==> src/rtl/muldiv_pkg.sv <==
// Shared definitions for the EX-stage iterative multiply/divide unit:
// operation encodings, FSM state encoding, iteration count and sign helpers.
package muldiv_pkg;

    localparam int MD_ITER = 32;

    typedef enum logic [1:0] {
        MD_MULT  = 2'b00,
        MD_MULTU = 2'b01,
        MD_DIV   = 2'b10,
        MD_DIVU  = 2'b11
    } md_op_e;

    typedef logic [1:0] md_state_t;

    localparam md_state_t ST_IDLE = 2'd0;
    localparam md_state_t ST_RUN  = 2'd1;
    localparam md_state_t ST_FIX  = 2'd2;

    // Two's-complement magnitude when the operand is treated as signed.
    function automatic logic [31:0] abs_if(input logic [31:0] x, input logic sgn);
        return (sgn && x[31]) ? (32'd0 - x) : x;
    endfunction

    // Conditional negation used for the final sign correction.
    function automatic logic [31:0] neg_if(input logic [31:0] x, input logic neg);
        return neg ? (32'd0 - x) : x;
    endfunction

endpackage

==> src/rtl/muldiv_step.sv <==
// One iteration of the multiply/divide datapath (purely combinational).
// Multiply: shift-add, one multiplier bit (in_bit, LSB first) per call.
// Divide (only with MULDIV_DIV_EN): restoring step, one dividend bit
// (in_bit, MSB first) per call; the 33-bit partial remainder lives in
// acc[32:0] and q_bit is the produced quotient bit.
module muldiv_step
    import muldiv_pkg::*;
(
`ifdef MULDIV_DIV_EN
    input  logic        div_mode,
    output logic        q_bit,
`endif
    input  logic [63:0] acc,
    input  logic [31:0] opnd,
    input  logic        in_bit,
    output logic [63:0] acc_next
);

    logic [32:0] sum_s;
`ifdef MULDIV_DIV_EN
    logic [32:0] shl_s;
    logic [33:0] diff_s;
`else
    // The lowest product bit is simply shifted out during multiply.
    logic unused_s;
    assign unused_s = acc[0];
`endif

    // Next accumulator/remainder for the selected mode.
    always_comb begin
        sum_s    = {1'b0, acc[63:32]} + {1'b0, (in_bit ? opnd : 32'd0)};
        acc_next = {sum_s, acc[31:1]};
`ifdef MULDIV_DIV_EN
        shl_s  = {acc[31:0], in_bit};
        diff_s = {1'b0, shl_s} - {2'b00, opnd};
        q_bit  = 1'b0;
        if (div_mode) begin
            q_bit    = ~diff_s[33];
            acc_next = {31'd0, (q_bit ? diff_s[32:0] : shl_s)};
        end else begin
            q_bit    = 1'b0;
        end
`endif
    end

endmodule

==> src/rtl/ex_muldiv.sv <==
// EX-stage iterative MULT/MULTU/DIV/DIVU unit with architectural HI/LO.
// 34-cycle issue interval: capture, 32 iterations, sign fix.
// Build option: define MULDIV_DIV_EN to include the divider; without it
// divide starts are ignored and only the multiplier is present.
module ex_muldiv
    import muldiv_pkg::*;
#(
    parameter int ITER = MD_ITER
) (
    input  logic        clk,
    input  logic        rst,
    input  logic        start,
    input  logic [1:0]  op,
    input  logic [31:0] srca,
    input  logic [31:0] srcb,
    input  logic        mthi,
    input  logic        mtlo,
    output logic [31:0] hi,
    output logic [31:0] lo,
    output logic        busy,
    output logic        done
);

    md_state_t   state_r;
    logic [5:0]  cnt_r;
    logic [63:0] acc_r;
    logic [31:0] opa_r;      // multiplicand or divisor magnitude
    logic [31:0] shf_r;      // multiplier (shifts right) or dividend->quotient (shifts left)
    logic        sign_p_r;   // product / quotient sign
    logic [31:0] hi_r;
    logic [31:0] lo_r;
    logic        busy_r;
    logic        done_r;

    logic        is_signed_s;
    logic        launch_ok_s;
    logic [31:0] abs_a_s;
    logic [31:0] abs_b_s;
    logic [31:0] cap_opa_s;
    logic [31:0] cap_shf_s;
    logic [63:0] acc_next_s;
    logic [31:0] shf_next_s;
    logic [63:0] prod_s;
    logic [31:0] fix_hi_s;
    logic [31:0] fix_lo_s;

`ifdef MULDIV_DIV_EN
    logic        is_div_r;
    logic        sign_r_r;   // remainder sign
    logic        dz_r;       // divide by zero
    logic        q_bit_s;
`endif

    // Operand magnitudes and launch qualification at capture time.
    always_comb begin
        is_signed_s = (op == MD_MULT) || (op == MD_DIV);
        abs_a_s     = abs_if(srca, is_signed_s);
        abs_b_s     = abs_if(srcb, is_signed_s);
`ifdef MULDIV_DIV_EN
        launch_ok_s = 1'b1;
        if (op[1]) begin
            cap_opa_s = abs_b_s;
            cap_shf_s = abs_a_s;
        end else begin
            cap_opa_s = abs_a_s;
            cap_shf_s = abs_b_s;
        end
`else
        launch_ok_s = ~op[1];
        cap_opa_s   = abs_a_s;
        cap_shf_s   = abs_b_s;
`endif
    end

`ifdef MULDIV_DIV_EN
    muldiv_step u_step (
        .div_mode (is_div_r),
        .q_bit    (q_bit_s),
        .acc      (acc_r),
        .opnd     (opa_r),
        .in_bit   (is_div_r ? shf_r[31] : shf_r[0]),
        .acc_next (acc_next_s)
    );
`else
    muldiv_step u_step (
        .acc      (acc_r),
        .opnd     (opa_r),
        .in_bit   (shf_r[0]),
        .acc_next (acc_next_s)
    );
`endif

    // Operand shift register: multiplier moves right, dividend left with quotient bits entering.
    always_comb begin
`ifdef MULDIV_DIV_EN
        if (is_div_r) begin
            shf_next_s = {shf_r[30:0], q_bit_s};
        end else begin
            shf_next_s = {1'b0, shf_r[31:1]};
        end
`else
        shf_next_s = {1'b0, shf_r[31:1]};
`endif
    end

    // Sign-corrected results written to HI/LO in the FIX state.
    always_comb begin
        prod_s   = sign_p_r ? (64'd0 - acc_r) : acc_r;
        fix_hi_s = prod_s[63:32];
        fix_lo_s = prod_s[31:0];
`ifdef MULDIV_DIV_EN
        if (is_div_r) begin
            fix_lo_s = dz_r ? 32'hFFFF_FFFF : neg_if(shf_r, sign_p_r);
            fix_hi_s = neg_if(acc_r[31:0], sign_r_r);
        end else begin
            fix_lo_s = prod_s[31:0];
        end
`endif
    end

    // Control FSM, iteration counter, datapath registers and HI/LO.
    always_ff @(posedge clk or posedge rst) begin
        if (rst) begin
            state_r  <= ST_IDLE;
            cnt_r    <= 6'd0;
            acc_r    <= 64'd0;
            opa_r    <= 32'd0;
            shf_r    <= 32'd0;
            sign_p_r <= 1'b0;
            hi_r     <= 32'd0;
            lo_r     <= 32'd0;
            busy_r   <= 1'b0;
            done_r   <= 1'b0;
`ifdef MULDIV_DIV_EN
            is_div_r <= 1'b0;
            sign_r_r <= 1'b0;
            dz_r     <= 1'b0;
`endif
        end else begin
            done_r <= 1'b0;
            case (state_r)
                ST_IDLE: begin
                    if (start) begin
                        // start wins over a simultaneous move
                        if (launch_ok_s) begin
                            state_r  <= ST_RUN;
                            busy_r   <= 1'b1;
                            cnt_r    <= 6'd0;
                            acc_r    <= 64'd0;
                            opa_r    <= cap_opa_s;
                            shf_r    <= cap_shf_s;
                            sign_p_r <= is_signed_s & (srca[31] ^ srcb[31]);
`ifdef MULDIV_DIV_EN
                            is_div_r <= op[1];
                            sign_r_r <= is_signed_s & srca[31];
                            dz_r     <= (srcb == 32'd0);
`endif
                        end
                    end else begin
                        if (mthi) begin
                            hi_r <= srca;
                        end
                        if (mtlo) begin
                            lo_r <= srca;
                        end
                    end
                end
                ST_RUN: begin
                    acc_r <= acc_next_s;
                    shf_r <= shf_next_s;
                    cnt_r <= cnt_r + 6'd1;
                    if (cnt_r == 6'(ITER - 1)) begin
                        state_r <= ST_FIX;
                    end
                end
                ST_FIX: begin
                    hi_r    <= fix_hi_s;
                    lo_r    <= fix_lo_s;
                    done_r  <= 1'b1;
                    busy_r  <= 1'b0;
                    cnt_r   <= 6'd0;
                    state_r <= ST_IDLE;
                end
                default: begin
                    state_r <= ST_IDLE;
                    busy_r  <= 1'b0;
                    cnt_r   <= 6'd0;
                end
            endcase
        end
    end

    assign hi   = hi_r;
    assign lo   = lo_r;
    assign busy = busy_r;
    assign done = done_r;

endmodule

==> config.mk <==
export PLATFORM = ihp-sg13g2
export DESIGN_NAME = ex_muldiv
export DESIGN_NICKNAME = d
export VERILOG_FILES = /design/src/rtl/muldiv_pkg.sv /design/src/rtl/muldiv_step.sv /design/src/rtl/ex_muldiv.sv
export SDC_FILE = /design/constraint.sdc
export NUM_CORES = 1
export LEC_CHECK = 0
export BUFFER_PORTS_ARGS = -buffer_cell sg13g2_buf_2
export CAP_MARGIN = 40
export CORE_MARGIN = 24
export CORE_UTILIZATION = 55
export DETAILED_ROUTE_END_ITERATION = 10
export PLACE_DENSITY = 0.79
export SLEW_MARGIN = 20
export SYNTH_ARGS = -nofsm -noshare
export SYNTH_HDL_FRONTEND = slang
export SYNTH_SLANG_ARGS = --single-unit
==> constraint.sdc <==
create_clock -name clk -period 4.3 [get_ports clk]
set_input_delay 0.43 -clock clk [delete_from_list [all_inputs] [get_ports clk]]
set_output_delay 0.43 -clock clk [all_outputs]
set_load 0.02 [all_outputs]
# Yosys cells after proc, flatten, opt, wreduce, memory -nomap -nowiden
# Index checks and enable logic that the tools add are counted.
# word_totals
regBits	203
input_bits	71
output_inout_bits	66
word_cells	70
# op_classes
add_sub_neg	5
n_eq_ne	10
mux	27
bitwise_logic	4
reduce_logical	14
# op_table
op	n
32-bit two-way mux	9
64-bit two-way mux	3
32-bit case mux with 2 select lines	3
64-bit case mux with 2 select lines	1
1-bit by 32-bit subtractor with 32-bit output, first input constant	2
1-bit by 64-bit subtractor with 64-bit output, first input constant	1
32-bit by 32-bit adder with 33-bit output	1
3-bit AND reduction	6
6-bit two-way mux	2
2-bit inequality test, second input constant	6
6-bit case mux with 2 select lines	1
6-bit by 1-bit adder with 6-bit output, second input constant	1
6-bit by 5-bit equality test with 1-bit output, second input constant	1
2-bit two-way mux	3
2-bit equality test, second input constant	2
2-bit logical NOT	2
2-bit case mux with 2 select lines	1
2-bit nonzero test	2
1-bit two-way mux	3
2-bit by 1-bit equality test with 1-bit output, second input constant	1
1-bit logical AND	2
1-bit NOT	2
1-bit case mux with 2 select lines	1
2-bit AND reduction	1
other kinds (3)	3

# Longest topological paths before layout
# Gate-level depths: netlist of the first run.
# depth
depth_word	7
ltp_mapped	17
depth_no_buf	12

# Modules after synthesis
# A second synthesis of the first run with hierarchy kept.
# unflattened
hier_cells	1846
area_unflattened_um2	25979.4
# modules_own_cells
module	instances	cells_each	area_per_inst_um2	seq_area_each_um2
ex_muldiv	1	1313	20950.8	9944.7
muldiv_step	1	533	5028.6	0.0

# Worst setup path before layout of the first run
# Ideal clock, no wire load.
# synth_timing
path_kind	input -> register
from	input srcb[1]
to	register shf_r[30]
setup_ps	128
arrival_time_ps	2440
t_required_ps	4172
path_slack_ps	1732
stages	17
n_path_buf	5
cell_sequence	buf_2 nor4_2 and4_1 buf_2 and4_1 buf_2 nand4_1 or4_1 buf_2 or4_1 buf_1 nor3_2 nand2b_2 nor3_1 nor2b_2 mux2_1 o21ai_1
# synth_between
elab_chain_len	5
# synth_rtl
item	line	rtl
from (decl)	ex_muldiv.sv:15	input logic [31:0] srcb,
1-bit by 32-bit subtractor with 32-bit output	muldiv_pkg.sv:22	return (sgn && x[31]) ? (32'd0 - x) : x;
32-bit two-way mux	muldiv_pkg.sv:22	
32-bit two-way mux	ex_muldiv.sv:145	if (launch_ok_s) begin
32-bit two-way mux	ex_muldiv.sv:143	if (start) begin
32-bit case mux with 2 select lines	ex_muldiv.sv:141	case (state_r)
to (signal assigned)	ex_muldiv.sv:151	shf_r <= cap_shf_s;
to (signal assigned)	ex_muldiv.sv:170	shf_r <= shf_next_s;
to (decl)	ex_muldiv.sv:28	logic [31:0] shf_r;
# Every way passes these cells. The select of a mux whose other input is x is not followed.
# A chain may end at the register's enable or synchronous reset.

# Final worst setup path of the first run
# layout_timing
from	register shf_r[0]
to	register acc_r[61]
# layout_between
elab_chain_len	3
# layout_rtl
item	line	rtl
32-bit two-way mux	muldiv_step.sv:31	sum_s = {1'b0, acc[63:32]} + {1'b0, (in_bit ? opnd : 32'd0)};
32-bit by 32-bit adder with 33-bit output	muldiv_step.sv:31	
64-bit case mux with 2 select lines	ex_muldiv.sv:141	
to (signal assigned)	ex_muldiv.sv:169	acc_r <= acc_next_s;
to (decl)	ex_muldiv.sv:26	logic [63:0] acc_r;
# Every way passes these cells.

==> reports/qor.txt, run 1 <==
Initial antenna violation count: 0
P&R area growth vs syn: 5.78%
Gpl congestion: 0.514
CTS max path bufs: 3
Commonest cells in the netlist: o21ai_1 (216), nand2_1 (210), dfrbpq_1 (203)
CTS tree: built
Well Taps: 0
Worst EP required: 4470 ps
Vias: 12.2k
Final setup viols: 0
Critical path launch point type: flip-flop
Syn_area_per_cell: 14.6 um^2
Gr ovfl total: 0
Hold_ws: 294 ps
Area share of the largest cell type after synthesis: 39.3%
Worst Hold Path EP: state_r[1]
Setup Skew: 7.92 ps
DRC: 0
Top_reg_cell synth: dfrbpq_1
Yosys top cell by area: dfrbpq_1
Worst Tran Pin Value: 457 ps
Gr usage total: 9.68%
CP Launch Point: shf_r[0]
Initial core utilization: 55.8%
CTS H-tree depth: 2
Yosys warns: 1
Critical-path maximum fanout: 8
Fin crit share: 68.4%
Root Buffer: buf_8
Drt via density: 6.66
Skew-Pair Late Insertion Delay: 300 ps
Drt wl/cell: 28.3 um
Cts repair resizes: 0
Reg-to-reg startpoint: shf_r[0]
Top-Level Pins: 137
Die W: 262 um
Synthesized area: 25300 um^2
Nets: 1897
Die H: 262 um
Mapped Cells: 1732
Post-DRT Antenna Nets: 0
Hold Violations, Final: 0
Net Count, Synth: 1803
Max_cap viols: 0
Number of synthesized register bits: 203
Clock slew at reported path FFs: 30 ps
Synth area leaders: dfrbpq_1 (39%), o21ai_1 (7.8%), nand2_1 (6.0%), xnor2_1 (5.5%), buf_1 (5.1%)
CTS Sinks: 203
Drt first pass iters: 5
Unrepaired setup endpoints after global routing: false
Status: finished clean
Share of layout cells above drive strength 1: 10.7%
Hold Path Class: flip-flop to flip-flop
Setup tns final: 0 ps
Top-count cell post-synth: o21ai_1
Largest net degree at the start of global routing: 9
Post-detail-place hpwl: 41200 um
Worst Hold Launch: cnt_r[5]
Worst r2r dst: acc_r[61]
CP arrival: 3110 ps
Port bufs: 136
FP Rows: 56
CTS Buf Count: 31
Hold path depth: 1
Fmax: 340 MHz
DRT iter0 DRCs: 947
Critical path class: flip-flop to flip-flop
Seq/Total Area, Yosys: 39.3%
Inserted Diodes: 0
Reg2reg path depth: 15
Fin. max-slew vios: 0
Type of destination of the critical path: flip-flop
DRT Wirelength: 51800 um
P_leak: 1320 nW
Pwr per Cell Area: 341 nW/um^2
Min cycle time layout: 2940 ps
R2R Setup Slk: 1360 ps
Post-CTS Setup Repair Bufs: 0
Die Footprint: 68900 um^2
Peak VDD IR: 4910 uV
Post-synth cell types: 41
Number of global-route vias before repair: 11.7k
Total core area: 45300 um^2
Relative slew margins: 81.8%
Pins over their fanout limit: 0
# hold bufs at CTS: 0
First-pass GRT wire length: 80000 um
## cell usage in the layout, fill, tap and decap left out, types with 8 or more instances in the layout
master and instances:
nand2_1 210, nor2b_1 25, or3_1 8, a21o_1 22
nor2_1 111, buf_16 29, buf_1 156, nand2b_1 19
o21ai_1 216, nand3_1 31, a22oi_1 104, inv_1 99
nor4_1 13, xor2_1 85, a221oi_1 11, and2_1 19
or2_1 24, a21oi_1 60, dfrbpq_1 203, mux2_1 61
xnor2_1 96, buf_2 136, nor3_1 33
## worst max path at each step
| stage | endpoint | slack, ps | depth (start not counted) |
|---|---|---|---|
| after global placement | acc_r[61] | 1650 | 15 |
| after floorplan | acc_r[0] | 220 | 1 |
| after CTS | acc_r[61] | 1450 | 15 |
| final | acc_r[61] | 1360 | 15 |
| after detailed placement | acc_r[61] | 1470 | 15 |
| after global routing | acc_r[63] | 1200 | 15 |
## metrics by stage
stage | std cells | worst slack, ps | power, mW | area [um^2] | utilization [%]
finish | 1827 | 1360 | 9.13 | 26700 | 59.0
global route | 1827 | 1200 | 9.60 | 26700 | 59.0
CTS | 1827 | 1450 | 9.11 | 26700 | 59.0
detailed placement | 1793 | 1470 | 7.48 | 25300 | 55.9
global placement | 1793 | 1650 | 7.36 | 25300 | 55.9
floorplan | 1732 | 222 | 6.88 | 25300 | -
## routing by layer
metal | vias to the layer above | wire length (um) | track usage (%)
Metal4 | 9 | 3330 | 0.533
Metal2 | 5595 | 27000 | 25.2
Metal3 | 488 | 21400 | 14.2
Metal5 | - | 46 | 0
Metal1 | 6069 | - | -
## cell families after synthesis
family,after synthesis,share of synthesized area (%)
AND/OR/NAND/NOR,538,18.1
AO/OA/AOI/OAI,414,16.2
buffers and inverters,333,11.5
XOR/XNOR,181,10.4
multiplexers,63,4.54
flip-flops,203,39.3
## power by group
part | internal [mW] | total, mW | switching (mW)
Clock | 1.06 | 1.61 | 0.555
Sequential | 3.72 | 4.27 | 0.548
Combinational | 1.38 | 3.24 | 1.86
## final cells by class
cell class / instances / area (um^2)
flip-flops and latches: 203 / 9940
fillers: 2375 / 18600
repair buffers: 292 / 2370
multi-input cells: 1196 / 12400
clock buffers: 34 / 1430
inverters: 102 / 561
## worst max-delay path, stage by stage, from the launching register on
cell and delay [ps]:
dfrbpq_1 270, buf_1 230, buf_1 190, buf_1 190
buf_1 160, and2_1 130, xnor2_1 170, nand3_1 190
nor4_1 210, a221oi_1 220, o21ai_1 260, a21o_1 180
nand3_1 130, nand2_1 100, xnor2_1 100, o21ai_1 80
## registers in the layout (all words and copies together) (netlist names)
register,flops
sign_p_r,1
state_r,2
cnt_r,6
opa_r,32
acc_r,64
done,1
lo,32
hi,32
busy,1
shf_r,32
Power figures use the tool's default switching activity.
==> run 2: changes to the inputs <==
--- a/config.mk
+++ b/config.mk
@@ -8,9 +8,9 @@
 export BUFFER_PORTS_ARGS = -buffer_cell sg13g2_buf_2
 export CAP_MARGIN = 40
 export CORE_MARGIN = 24
-export CORE_UTILIZATION = 55
+export CORE_UTILIZATION = 61
 export DETAILED_ROUTE_END_ITERATION = 10
-export PLACE_DENSITY = 0.79
+export PLACE_DENSITY = 0.83
 export SLEW_MARGIN = 20
 export SYNTH_ARGS = -nofsm -noshare
 export SYNTH_HDL_FRONTEND = slang
==> constraint.sdc (replaced) <==
create_clock -name clk -period 3 [get_ports clk]
set_input_delay 0.3 -clock clk [delete_from_list [all_inputs] [get_ports clk]]
set_output_delay 0.3 -clock clk [all_outputs]
set_load 0.02 [all_outputs]
==> reports/qor.txt, run 2 (synthesis gave the netlist of run 1 again) <==
Gr ovfl total: 0 (unchanged)
Slowest stage delay, CP: 320 ps (+50 ps)
Worst r2r dst: hi[31]
Share of layout cells above drive strength 1: 10.9% (+0.24 points)
CP arrival: 2870 ps (-240 ps)
Vias: 12.3k (+0.85%)
Cts repair resizes: 0 (unchanged)
Slowest CP cell: nor4_2
Setup tns final: 0 ps (unchanged)
Skew-Pair Late Insertion Delay: 300 ps (about the same)
Initial antenna violation count: 0 (unchanged)
Well Taps: 0 (unchanged)
Cell mode on critical path: nor4_2
Top-Level Pins: 137 (unchanged)
CTS tree: built
Hold Violations, Final: 0 (unchanged)
Die Footprint: 63300 um^2 (-8.1%)
Status: finished clean
CP Launch Point: acc_r[1]
Relative slew margins: 85.6% (+3.8 points)
Drt via density: 6.69 (+0.52%)
Worst EP required: 3170 ps (-1300 ps)
Reg2reg path depth: 12 (-3)
Die W: 252 um (-4.1%)
Post-DRT Antenna Nets: 0 (unchanged)
Tot Pwr: 13.2 mW (+44%)
P_leak: 1040 nW (-21%)
Largest net degree at the start of global routing: 9 (unchanged)
Nets: 1903 (+0.32%)
Leading cell type in the layout, fill and taps excluded: o21ai_1
Max FFs per register: 64 (unchanged)
DRT iter0 DRCs: 934 (-1.4%)
WL Metal3: 21400 um (+0.17%)
Inserted Diodes: 0 (unchanged)
Min cycle time layout: 2690 ps (-246 ps)
Type of destination of the critical path: flip-flop
CTS Sinks: 203 (unchanged)
Reg-to-reg startpoint: acc_r[1]
Metal4 Wirelength: 3560 um (+6.9%)
Fmax: 371 MHz (+9.1%)
Max_cap viols: 0 (unchanged)
Port bufs: 136 (unchanged)
Number of global-route vias before repair: 12.0k (+2.1%)
Post-detail-place hpwl: 41300 um (+0.26%)
FP Rows: 53 (-5.4%)
Hold Path Class: input pin to flip-flop
Root Buffer: buf_8
Gpl congestion: 0.506 (-1.4%)
Routed Metal2 length: 27500 um (+1.7%)
Die H: 252 um (-4.1%)
Worst Tran Pin Value: 361 ps (-96.0 ps)
Worst Hold Path EP: shf_r[4]
Final setup viols: 0 (unchanged)
Setup Skew: 8.51 ps (+0.583 ps)
Pwr per Cell Area: 491 nW/um^2 (+44%)
CTS max path bufs: 3 (unchanged)
Pins over their fanout limit: 0 (unchanged)
DRC: 0 (unchanged)
Post-CTS Setup Repair Bufs: 0 (unchanged)
Unrepaired setup endpoints after global routing: false
# hold bufs at CTS: 0 (unchanged)
Total core area: 40800 um^2 (-10%)
DRT Wirelength: 52500 um (+1.3%)
Fin crit share: 89.8% (+21 points)
Worst Hold Launch: srcb[4]
Peak VDD IR: 5940 uV (+21%)
CTS H-tree depth: 2 (unchanged)
R2R Setup Slk: 310 ps (-1050 ps)
Clock slew at reported path FFs: 30 ps (about the same)
Most frequent cells in the layout: o21ai_1 (216), nand2_1 (210), dfrbpq_1 (203)
Fillers: 2024 (-15%)
Gr usage total: 10.9% (+1.2 points)
Critical-path maximum fanout: 6 (-2)
CTS Buf Count: 31 (unchanged)
Critical path launch point type: flip-flop
Drt first pass iters: 5 (unchanged)
Drt wl/cell: 28.6 um (+0.99%)
Hold path depth: 3 (+2)
Crit-path cells: nor4_2 > nand4_1 > nor4_2 > nand3_1 > nor4_2 > nand3_1 > nand3b_1 > or2_1 > or3_2 > o21ai_1 > xnor2_1 > a21oi_2
First-pass GRT wire length: 81600 um (+1.9%)
P&R area growth vs syn: 5.99%
Critical path class: flip-flop to flip-flop
Initial core utilization: 62.0% (+6.2 points)
Reg with most FFs: acc_r
Fin. max-slew vios: 0 (unchanged)
[run 2: report_power, final]
| group | switching (mW) | total, mW | internal [mW] |
|---|---|---|---|
| combinational | 2.67 | 4.66 | 1.98 |
| clock | 0.804 | 2.32 | 1.52 |
| sequential | 0.850 | 6.18 | 5.33 |
| total | 4.33 | 13.2 | 8.84 |
[run 2: area by class of cell]
cell class | count | area, um^2 | area share, %
Clock buffer | 34 | 1430 | 5.35
Inverter | 102 | 562 | 2.10
Sequential cell | 203 | 9940 | 37.1
Timing Repair Buffer | 298 | 2420 | 9.02
Multi-Input combinational cell | 1196 | 12400 | 46.4
[run 2: how the worst max path moves through the flow]
stage	to	slack, ps	cells after the start
3_3_place_gp	hi[31]	450	12
3_5_place_dp	hi[31]	360	12
2_1_floorplan	shf_r[30]	560	17
4_1_cts	hi[31]	350	12
6_report	hi[31]	310	12
5_1_grt	hi[31]	60	12
[run 2: metrics by stage]
step | setup WS, ps | hold slack [ps] | cell area (um^2) | instances | utilization [%]
floorplan | 562 | 262 | 25300 | 1732 | -
global placement | 453 | 269 | 25400 | 1799 | 62.2
detailed placement | 363 | 276 | 25400 | 1799 | 62.2
CTS | 347 | 207 | 26800 | 1833 | 65.7
global route | 62.2 | 211 | 26800 | 1833 | 65.7
finish | 306 | 229 | 26800 | 1833 | 65.7
[run 2: critical path, delay by kind of cell, from the launching register on]
kind	cells	cell delay (ps)
and+or+nand+nor	9	2040
DFF	1	230
AOI/OAI and AO/OA	2	170
xor gates and xnor gates	1	120
[run 2: routing by layer]
layer   up-vias  GRT usage, %  share of wire, %
Metal5        -             0             0.023
Metal1     6076             -                 -
Metal2     5688          28.4                52
Metal3      496          15.8                41
Metal4        4         0.772               6.8
==> run 3: changes to the inputs <==
--- a/config.mk
+++ b/config.mk
@@ -8,9 +8,9 @@
 export BUFFER_PORTS_ARGS = -buffer_cell sg13g2_buf_2
 export CAP_MARGIN = 40
 export CORE_MARGIN = 24
-export CORE_UTILIZATION = 61
+export CORE_UTILIZATION = 55
 export DETAILED_ROUTE_END_ITERATION = 10
-export PLACE_DENSITY = 0.83
+export PLACE_DENSITY = 0.76
 export SLEW_MARGIN = 20
 export SYNTH_ARGS = -nofsm -noshare
 export SYNTH_HDL_FRONTEND = slang
==> reports/qor.txt, run 3 (synthesis gave the netlist of run 1 again) <==
P&R area growth vs syn: 6.14%
Gr usage total: 9.78% (-1.1 points)
Drt via density: 6.54 (-2.3%)
Reg with most FFs: acc_r
CTS max path bufs: 3 (unchanged)
Worst Tran Pin Value: 451 ps (+90.3 ps)
Gr ovfl total: 0 (unchanged)
Hold Violations, Final: 0 (unchanged)
FP Rows: 56 (+5.7%)
Share of layout cells above drive strength 1: 10.8% (-0.14 points)
Max_cap viols: 0 (unchanged)
Leading cell type in the layout, fill and taps excluded: o21ai_1
Worst Hold Launch: srcb[7]
Clock slew at reported path FFs: 30 ps (about the same)
Fin crit share: 88.8% (-0.95 points)
Hold Path Class: input pin to flip-flop
Reg-to-reg startpoint: acc_r[1]
Die Footprint: 68900 um^2 (+8.8%)
Initial core utilization: 55.8% (-6.2 points)
Initial antenna violation count: 0 (unchanged)
Top-Level Pins: 137 (unchanged)
R2R Setup Slk: 330 ps (+30 ps)
Reg2reg path depth: 12 (unchanged)
Relative slew margins: 82.0% (-3.6 points)
Setup Skew: 14.0 ps (+5.52 ps)
Vias: 12.0k (-1.9%)
Post-CTS Setup Repair Bufs: 0 (unchanged)
Cts repair resizes: 0 (unchanged)
Unrepaired setup endpoints after global routing: false
Hold path depth: 3 (unchanged)
DRC: 0 (unchanged)
Status: finished clean
DP Area: 25400 um^2 (+0.16%)
Drt first pass iters: 5 (unchanged)
CP arrival: 2840 ps (-30 ps)
Nets: 1909 (+0.32%)
Die H: 262 um (+4.3%)
Min cycle time layout: 2670 ps (-28.4 ps)
Pwr per Cell Area: 488 nW/um^2 (-0.64%)
Critical path launch point type: flip-flop
Total core area: 45300 um^2 (+11%)
DRT Wirelength: 51800 um (-1.4%)
Worst r2r dst: hi[31]
P_leak: 1310 nW (+26%)
Worst EP required: 3170 ps (about the same)
Number of global-route vias before repair: 11.8k (-1.2%)
Inserted Diodes: 0 (unchanged)
Type of destination of the critical path: flip-flop
CTS H-tree depth: 2 (unchanged)
# hold bufs at CTS: 0 (unchanged)
Root Buffer: buf_8
Skew-Pair Late Insertion Delay: 310 ps (about the same)
Setup tns final: 0 ps (unchanged)
Drt wl/cell: 28.1 um (-1.7%)
DRT iter0 DRCs: 873 (-6.5%)
Fillers: 2421 (+20%)
Gpl congestion: 0.501 (-1.1%)
Worst Hold Path EP: shf_r[7]
Port bufs: 136 (unchanged)
Post-detail-place hpwl: 41500 um (+0.58%)
Critical path class: flip-flop to flip-flop
Peak VDD IR: 7770 uV (+31%)
Die W: 262 um (+4.3%)
Fmax: 375 MHz (+1.1%)
Pins over their fanout limit: 0 (unchanged)
Final setup viols: 0 (unchanged)
Max FFs per register: 64 (unchanged)
Largest net degree at the start of global routing: 9 (unchanged)
Critical-path maximum fanout: 6 (unchanged)
CTS Sinks: 203 (unchanged)
First-pass GRT wire length: 81000 um (-0.70%)
Design area: 26800 um^2 (+0.15%)
Post-DRT Antenna Nets: 0 (unchanged)
Most frequent cells in the layout: o21ai_1 (216), nand2_1 (210), dfrbpq_1 (203)
Well Taps: 0 (unchanged)
CTS tree: built
CTS Buf Count: 31 (unchanged)
Fin. max-slew vios: 0 (unchanged)
## run 3: worst max path at each step
stage               startpoint   endpoint  slack [ps]  cells past startpoint
floorplan              srcb[1]  shf_r[30]         560                     17
global placement      acc_r[1]     hi[31]         440                     12
detailed placement    acc_r[1]     hi[31]         360                     12
CTS                   acc_r[1]     hi[31]         370                     12
global route          acc_r[1]     hi[31]         100                     12
finish                acc_r[1]     hi[31]         330                     12
## run 3: power breakdown
group | switching, mW | internal, mW
clock network | 0.805 | 1.52
logic | 2.65 | 1.99
registers | 0.804 | 5.33
## run 3: routing by layer
metal / wire length (um) / track usage (%) / up-vias
Metal5: 0 / 0 / -
Metal4: 2000 / 0.257 / 0
Metal3: 21300 / 14.4 / 345
Metal2: 28400 / 25.7 / 5591
Metal1: - / - / 6089
## run 3: worst max-delay path, cell delays in order, from the launching register on
cell	delay, ps
dfrbpq_1	230
nor4_2	210
nand4_1	230
nor4_2	210
nand3_1	280
nor4_2	300
nand3_1	220
nand3b_1	190
or2_1	170
or3_2	180
o21ai_1	100
xnor2_1	120
a21oi_2	70
## run 3: through the flow
step	utilization (%)	std cells	hold WS (ps)	power (mW)	setup WS, ps
after floorplan	-	1732	262	9.83	562
after global placement	56.1	1805	275	10.6	436
after detailed placement	56.1	1805	283	10.7	359
after CTS	59.2	1839	197	13.1	370
after global routing	59.2	1839	206	13.8	98.4
final	59.2	1839	220	13.1	335
## run 3: area by class of cell
| type | instances | area (um^2) | area share (%) |
|---|---|---|---|
| inverters | 102 | 562 | 2.10 |
| clock buffers | 34 | 1430 | 5.34 |
| repair buffers | 304 | 2460 | 9.15 |
| multi-input cells | 1196 | 12400 | 46.4 |
| flip-flops and latches | 203 | 9940 | 37.1 |
